File: config.mk
export PLATFORM = ihp-sg13g2
export DESIGN_NAME = float_multiplier_pipe
export DESIGN_NICKNAME = d
export VERILOG_FILES = /design/src/rtl/fp_mul_pkg.sv /design/src/rtl/fp_unpack.sv /design/src/rtl/float_multiplier_pipe.sv
export SDC_FILE = /design/constraint.sdc
export NUM_CORES = 2
export LEC_CHECK = 0
export ABC_AREA = 1
export BUFFER_PORTS_ARGS = -buffer_cell sg13g2_buf_2
export CAP_MARGIN = 20
export CELL_PAD_IN_SITES_DETAIL_PLACEMENT = 0
export CELL_PAD_IN_SITES_GLOBAL_PLACEMENT = 1
export CORE_MARGIN = 30
export CORE_UTILIZATION = 45
export DETAILED_ROUTE_END_ITERATION = 12
export GPL_ROUTABILITY_DRIVEN = 0
export PLACE_DENSITY_LB_ADDON = 0.12
export REMOVE_ABC_BUFFERS = 1
export SYNTH_ARGS = -nofsm -noshare
export SYNTH_HDL_FRONTEND = slang
export SYNTH_HIERARCHICAL = 1
export SYNTH_SLANG_ARGS = --single-unit
File: constraint.sdc
create_clock -name clk -period 4 [get_ports clk]
set_input_delay 1 -clock clk [delete_from_list [all_inputs] [get_ports clk]]
set_output_delay 1 -clock clk [all_outputs]
set_load 0.01 [all_outputs]
File: src/rtl/fp_mul_pkg.sv
// fp_mul_pkg -- shared definitions for the pipelined floating-point multiplier.
//
// Holds the operand class enum, the bit positions inside the 4-bit exception
// flag vector, and the single-precision reference constants (bias, all-ones
// exponent, canonical quiet NaN).  Modules that are parameterised for other
// widths derive their own width-specific constants from E and M.
//
// Optional feature macro used by the multiplier: FP_MUL_RNE_EN.

package fp_mul_pkg;

    // Reference (binary32) format.
    localparam int DEF_E = 8;
    localparam int DEF_M = 23;

    localparam int                 BIAS     = (1 << (DEF_E - 1)) - 1;
    localparam logic [DEF_E-1:0]   EXP_ALL1 = {DEF_E{1'b1}};
    localparam logic [31:0]        QNAN     = 32'h7FC0_0000;

    // Operand classification after flush-to-zero of subnormal inputs.
    typedef enum logic [1:0] {
        CLS_ZERO = 2'd0,
        CLS_NORM = 2'd1,
        CLS_INF  = 2'd2,
        CLS_NAN  = 2'd3
    } fp_class_e;

    // out_flags = {invalid, overflow, underflow, inexact}
    localparam int FLG_INVALID   = 3;
    localparam int FLG_OVERFLOW  = 2;
    localparam int FLG_UNDERFLOW = 1;
    localparam int FLG_INEXACT   = 0;

endpackage

File: src/rtl/fp_unpack.sv
// fp_unpack -- splits an IEEE-754-style word into sign / exponent / mantissa
// and classifies it.  Subnormal encodings (exp == 0) are reported as ZERO so
// the multiplier treats them as zero (denormals-are-zero).
//
// Ports:
//   word  in   1+E+M  packed floating-point operand
//   sign  out  1      sign bit
//   exp   out  E      biased exponent field
//   man   out  M      stored mantissa field (no hidden bit)
//   cls   out  2      operand class (fp_class_e)

module fp_unpack
    import fp_mul_pkg::*;
#(
    parameter int E = 8,
    parameter int M = 23
) (
    input  logic [E+M:0] word,
    output logic         sign,
    output logic [E-1:0] exp,
    output logic [M-1:0] man,
    output fp_class_e    cls
);

    assign sign = word[E+M];
    assign exp  = word[E+M-1:M];
    assign man  = word[M-1:0];

    always_comb begin
        cls = CLS_NORM;
        if (exp == '0) begin
            cls = CLS_ZERO;
        end else if (exp == {E{1'b1}}) begin
            cls = (man == '0) ? CLS_INF : CLS_NAN;
        end
    end

endmodule

File: src/rtl/float_multiplier_pipe.sv
// float_multiplier_pipe -- 3-stage pipelined IEEE-754-style multiplier with
// valid/ready flow control, special-value handling, flush-to-zero and flags.
//
// Optional feature: define FP_MUL_RNE_EN for round-to-nearest-even; without
// it the mantissa is truncated (round toward zero) and inexact is still set.
//
// Ports:
//   clk        in   1           rising-edge clock
//   rst_n      in   1           asynchronous active-low reset (released synchronously)
//   in_valid   in   1           operand pair valid
//   in_ready   out  1           pipeline accepts a pair this cycle
//   in1, in2   in   DATA_WIDTH  operands
//   out_valid  out  1           result valid
//   out_ready  in   1           downstream accepts result
//   out        out  DATA_WIDTH  product
//   out_flags  out  4           {invalid, overflow, underflow, inexact}

module float_multiplier_pipe
    import fp_mul_pkg::*;
#(
    parameter int DATA_WIDTH = 32,
    parameter int E          = 8,
    parameter int M          = 23
) (
    input  logic                  clk,
    input  logic                  rst_n,
    input  logic                  in_valid,
    output logic                  in_ready,
    input  logic [DATA_WIDTH-1:0] in1,
    input  logic [DATA_WIDTH-1:0] in2,
    output logic                  out_valid,
    input  logic                  out_ready,
    output logic [DATA_WIDTH-1:0] out,
    output logic [3:0]            out_flags
);

    localparam int EW = E + 2;        // signed exponent-sum width
    localparam int PW = 2 * M + 2;    // significand product width

    localparam logic signed [EW-1:0] BIAS_S     = EW'((1 << (E - 1)) - 1);
    localparam logic signed [EW-1:0] EXP_ALL1_S = EW'((1 << E) - 1);
    localparam logic signed [EW-1:0] EXP_ZERO_S = '0;
    localparam logic signed [EW-1:0] ONE_S      = EW'(1);

    localparam logic [DATA_WIDTH-1:0] QNAN_W = {1'b0, {E{1'b1}}, 1'b1, {(M-1){1'b0}}};

`ifdef FP_MUL_RNE_EN
    localparam bit RNE_EN = 1'b1;
`else
    localparam bit RNE_EN = 1'b0;
`endif

    // Round-to-nearest-even increment; constant zero in truncation builds.
    function automatic logic round_up(input logic lsb, input logic g, input logic st);
        return RNE_EN & g & (st | lsb);
    endfunction

    // Pack a finite result, saturating to Inf on overflow and flushing to
    // signed zero on underflow.  Returns {flags, word}.
    function automatic logic [DATA_WIDTH+3:0] saturate(
        input logic                 sgn,
        input logic signed [EW-1:0] ex,
        input logic [M-1:0]         man,
        input logic                 inexact
    );
        logic [3:0]            f;
        logic [DATA_WIDTH-1:0] w;
        f = '0;
        if (ex >= EXP_ALL1_S) begin
            w                = {sgn, {E{1'b1}}, {M{1'b0}}};
            f[FLG_OVERFLOW]  = 1'b1;
            f[FLG_INEXACT]   = 1'b1;
        end else if (ex <= EXP_ZERO_S) begin
            w                = {sgn, {(E+M){1'b0}}};
            f[FLG_UNDERFLOW] = 1'b1;
            f[FLG_INEXACT]   = 1'b1;
        end else begin
            w                = {sgn, ex[E-1:0], man};
            f[FLG_INEXACT]   = inexact;
        end
        return {f, w};
    endfunction

    // Reset synchroniser: assertion is immediate, release is aligned to clk.
    logic [1:0] rst_sync;
    logic       rst_ok;

    always_ff @(posedge clk or negedge rst_n) begin
        if (!rst_n) rst_sync <= 2'b00;
        else        rst_sync <= {rst_sync[0], 1'b1};
    end
    assign rst_ok = rst_sync[1];

    logic vld_p0, vld_p1, vld_p2;
    logic advance;

    // Whole pipeline moves as one; a held output freezes every stage.
    assign advance   = out_ready | ~vld_p2;
    assign in_ready  = advance & rst_ok;
    assign out_valid = vld_p2;

    // ---------------- S1: unpack, classify, exponent sum ----------------
    logic      sa, sb;
    logic [E-1:0] ea, eb;
    logic [M-1:0] ma, mb;
    fp_class_e ca, cb;

    fp_unpack #(.E(E), .M(M)) u_unpack_a (.word(in1), .sign(sa), .exp(ea), .man(ma), .cls(ca));
    fp_unpack #(.E(E), .M(M)) u_unpack_b (.word(in2), .sign(sb), .exp(eb), .man(mb), .cls(cb));

    logic                 nan_s1, inf_s1, zero_s1;
    logic signed [EW-1:0] exp_s1;

    always_comb begin
        nan_s1  = (ca == CLS_NAN) | (cb == CLS_NAN) |
                  ((ca == CLS_INF) & (cb == CLS_ZERO)) |
                  ((ca == CLS_ZERO) & (cb == CLS_INF));
        inf_s1  = ((ca == CLS_INF) | (cb == CLS_INF)) & ~nan_s1;
        zero_s1 = ((ca == CLS_ZERO) | (cb == CLS_ZERO)) & ~nan_s1;
        exp_s1  = $signed({2'b00, ea}) + $signed({2'b00, eb}) - BIAS_S;
    end

    logic                 sign_p0, nan_p0, inf_p0, zero_p0;
    logic signed [EW-1:0] exp_p0;
    logic [M:0]           mana_p0, manb_p0;

    always_ff @(posedge clk) begin
        if (advance) begin
            sign_p0 <= sa ^ sb;
            nan_p0  <= nan_s1;
            inf_p0  <= inf_s1;
            zero_p0 <= zero_s1;
            exp_p0  <= exp_s1;
            mana_p0 <= {1'b1, ma};
            manb_p0 <= {1'b1, mb};
        end
    end

    // ---------------- S2: significand product ----------------
    logic                 sign_p1, nan_p1, inf_p1, zero_p1;
    logic signed [EW-1:0] exp_p1;
    logic [PW-1:0]        prod_p1;

    always_ff @(posedge clk) begin
        if (advance) begin
            sign_p1 <= sign_p0;
            nan_p1  <= nan_p0;
            inf_p1  <= inf_p0;
            zero_p1 <= zero_p0;
            exp_p1  <= exp_p0;
            prod_p1 <= PW'(mana_p0) * PW'(manb_p0);
        end
    end

    // ---------------- S3: normalise, round, pack ----------------
    logic                  hi_s3, guard_s3, sticky_s3, rnd_s3;
    logic [M-1:0]          mant_pre_s3;
    logic [M:0]            mant_rnd_s3;
    logic signed [EW-1:0]  ex_s3;
    logic [DATA_WIDTH-1:0] res_s3;
    logic [3:0]            flg_s3;

    always_comb begin
        // Product of two [1,2) significands lies in [1,4); MSB set means >= 2.
        hi_s3       = prod_p1[PW-1];
        mant_pre_s3 = hi_s3 ? prod_p1[PW-2 -: M] : prod_p1[PW-3 -: M];
        guard_s3    = hi_s3 ? prod_p1[M] : prod_p1[M-1];
        sticky_s3   = hi_s3 ? |prod_p1[M-1:0] : |prod_p1[M-2:0];
        rnd_s3      = round_up(mant_pre_s3[0], guard_s3, sticky_s3);
        mant_rnd_s3 = {1'b0, mant_pre_s3} + (M+1)'(rnd_s3);
        // A rounding carry leaves the field at zero and bumps the exponent.
        ex_s3       = exp_p1 + (hi_s3 ? ONE_S : EXP_ZERO_S)
                             + (mant_rnd_s3[M] ? ONE_S : EXP_ZERO_S);

        flg_s3 = '0;
        if (nan_p1) begin
            res_s3               = QNAN_W;
            flg_s3[FLG_INVALID]  = 1'b1;
        end else if (inf_p1) begin
            res_s3 = {sign_p1, {E{1'b1}}, {M{1'b0}}};
        end else if (zero_p1) begin
            res_s3 = {sign_p1, {(E+M){1'b0}}};
        end else begin
            {flg_s3, res_s3} = saturate(sign_p1, ex_s3, mant_rnd_s3[M-1:0],
                                        guard_s3 | sticky_s3);
        end
    end

    always_ff @(posedge clk or negedge rst_ok) begin
        if (!rst_ok) begin
            vld_p0    <= 1'b0;
            vld_p1    <= 1'b0;
            vld_p2    <= 1'b0;
            out       <= '0;
            out_flags <= '0;
        end else if (advance) begin
            vld_p0    <= in_valid & in_ready;
            vld_p1    <= vld_p0;
            vld_p2    <= vld_p1;
            out       <= res_s3;
            out_flags <= flg_s3;
        end
    end

endmodule

==> run_results.csv <==
group,metric,value,unit
status,outcome,"complete, but fails checks",
status,failed_checks,"max-fanout violations, negative setup slack",
die,fp.dieArea,0.168,mm^2
synth,synth_comb_area_leader,"simple AND/OR/NAND/NOR gates",
clock_tree,root_buffer,"buf_16",
critical_path,crit_type,"reg -> reg",
synth,ys_types,37,
die,die_h,410,um
route,viasPerCell,4.97,
critical_path,cpPeakStageDelay,220,ps
run,max_cap_violations,0,
global_routing,antenna_found_initial,0,
die,fp.dieW,410,um
route,dr_wl_metal4,2200,um
critical_path,critPathBufInv,6,
route,drt_iter0_drc,1092,
clock_tree,ctsLongestPathBuffers,3,
route,highest_layer,"Metal5",
die,taps,0,
critical_path,cp_slowest_cell,"xor2_1",
place,hpwl,113000,um
route,drt_pass1_iterations,5,
critical_path,critPathCaptureType,"flip-flop",
cells_and_area,fillers,7602,
sta,fin_skew,48.2,ps
global_routing,grt_pass1_vias,32800,
synth,synthMuxAreaShare,0.394,%
critical_path,r2r.worst_path.cells,38,
critical_path,start_kind,"flip-flop",
route,wl_metal3,67600,um
sta,hold_slack,198,ps
cells_and_area,most-common-layout-cells,"buf_1 (1,384), nand2_1 (945), inv_1 (615)",
synth,synth_compound_area_share,13.1,%
worst_hold_path,hp-class,"reg -> reg",
critical_path,crit_fanout,8,
sta,max_clock_freq,234,MHz
synth,ys_seq_elements,163,
cells_and_area,final_core_util,56.4,%
die,core_region_area,0.122,mm^2
clock_tree,cts_buffers,49,
synth,yosys_warnings,5,
worst_hold_path,holdPathEnd,"rst_sync[1]",
cells_and_area,antennaDiodeCount,0,
clock_tree,h-tree-depth,5,
synth,ys_seq_area_share,14.5,%
sta,worst_slew_pin_slew,411,ps
synth,netlist_area,0.0552,mm^2
route,wl_per_cell,19.9,um
clock_tree,cts_tree,"done",
sta,hold_viol_final,0,
global_routing,grt_max_degree,17,
sta,drv_fanout,1,
synth,synth-xor-area-share,24.3,%
sta,setup_viol_count_final,18,
sta,finalCritPeriodShare,107,%
critical_path,arrival,4470,ps
sta,finalCriticalPeriod,4270,ps
global_routing,grt.overflow.total,0,
route,metal2_length,61400,um
critical_path,crit_required,4200,ps
route,vias,32800,
sta,setup_tns,-2830,ps
route,final_antenna_net_count,0,
die,row_count,92,
place,io_buffer_count,105,
global_routing,grt_first_pass_wirelength,201000,um
critical_path,r2r-start,"mana_p0[11]",
clock_tree,cts_sinks,163,
synth,synth_simple_gate_area_share,33.4,%
critical_path,reg2reg_slack,-270,ps
place,dpl_cell_area,0.0644,mm^2
cells_and_area,area_delta_synth_final,24.3,%
synth,syn_area_per_cell,11.0,um^2
worst_hold_path,hold_path.startpoint,"rst_sync[0]",
clock_tree,cts-hold-fix-buffers,0,
sta,rsz0062_at_grt,"true",
sta,slew_headroom,83.6,%
cells_and_area,final_area,0.0686,mm^2
worst_hold_path,min_path_cells,0,
synth,synthCells,5009,
cells_and_area,final_common_cell,"buf_1",
synth,synth_flop_cell,"dfrbpq_1",
sta,setup_slack,-273,ps
route,drc,0,
clock_tree,clk_latency,320,ps
die,start_util,45.4,%
die,ios,106,
global_routing,grt_usage,10.0,%
critical_path,crit_top_cell,"nand2_2",
critical_path,r2r_end,"prod_p1[43]",
cells_and_area,fin_nets,6673,
route,finalWirelength,131000,um
cells_and_area,final_layout_size_suffix_gt1_share,10.8,%
sta,slew_viol_final,0,
critical_path,critPathTopFamily,"XOR/XNOR gates",
clock_tree,path_clk_slew,20,ps
[worst register-to-register path: cells and delay by family (launching register included)]
kind / cells / stage delay, ps
xor+xnor: 14 / 2250
compound gates: 1 / 60
simple gates: 17 / 1070
flops: 1 / 180
buf+inv: 6 / 550
[cell type report]
cell class	instances	area (um^2)	share of cell area (%)
clock buffer	49	2220	3.24
multi-input combinational	3933	39700	57.8
timing repair buffer	1696	14300	20.8
sequential	163	7990	11.6
tie	123	893	1.30
clock inverter	3	16.3	0.0238
inverter	639	3530	5.15
[what timing repair did]
item / CTS / global route
gates resized for setup: 62 / 65
pin swaps: 83 / 147
setup buffers: 145 / 67
endpoints found under the setup margin: 14 / 26
[per-stage QoR]
step	cells	worst slack [ps]
final	6606	-273
after global routing	6606	-693
after CTS	6553	-118
after detailed placement	6357	-328
after global placement	6356	-269
after floorplan	4858	-4110
[worst max path at each step]
stage	start	end	depth (start not counted)
final	mana_p0[11]	prod_p1[43]	38
after global routing	mana_p0[5]	prod_p1[39]	48
after CTS	manb_p0[22]	prod_p1[45]	38
after detailed placement	manb_p0[1]	prod_p1[45]	51
after global placement	manb_p0[1]	prod_p1[43]	49
after floorplan	out_ready	out[23]	5
[layer usage]
metal / GRT usage, % / vias to the layer above
Metal4: 0.0150 / 6
Metal2: 20.4 / 13900
Metal3: 19.6 / 368
Metal1: - / 18600
Metal5: 0 / -
[cell usage after synthesis (8+ instances only)]
library cell / n / area [um^2]
nand2b_1: 129 / 1170
and2_1: 122 / 1110
nand2b_2: 12 / 174
nor4_1: 12 / 131
buf_16: 36 / 1630
nor3_1: 8 / 72.6
nor2_1: 442 / 3210
buf_1: 115 / 835
nand3_1: 231 / 2100
xor2_1: 472 / 6850
inv_2: 22 / 160
a21oi_1: 371 / 3370
nand2_1: 990 / 7190
xnor2_1: 453 / 6580
inv_1: 615 / 3350
nor2_2: 22 / 240
nor2b_1: 90 / 816
buf_4: 34 / 494
buf_8: 41 / 967
o21ai_1: 179 / 1620
buf_2: 46 / 417
a21o_1: 100 / 1270
mux2_1: 12 / 218
a22oi_1: 65 / 705
nand2_2: 180 / 1960
dfrbpq_1: 163 / 7990
a21oi_2: 14 / 203
[state kept, by name, summed over array words and instances (netlist names)]
register	flops
inf_p0	1
prod_p1	48
out_valid	1
inf_p1	1
sign_p0	1
zero_p0	1
vld_p1	1
mana_p0	23
zero_p1	1
sign_p1	1
out_flags	4
manb_p0	23
rst_sync	2
out	32
vld_p0	1
exp_p1	10
nan_p0	1
exp_p0	10
nan_p1	1
[logic make-up after synthesis]
kind of cell           count (synthesis)
other                                  1
AO/OA/AOI/OAI                        733
multiplexers                          12
buffers and inverters                912
flip-flops                           163
AND/OR/NAND/NOR                     2263
XOR/XNOR                             925
Power is not shown: default switching activity piles up to over one toggle a cycle in this logic, so the estimate is an artifact.
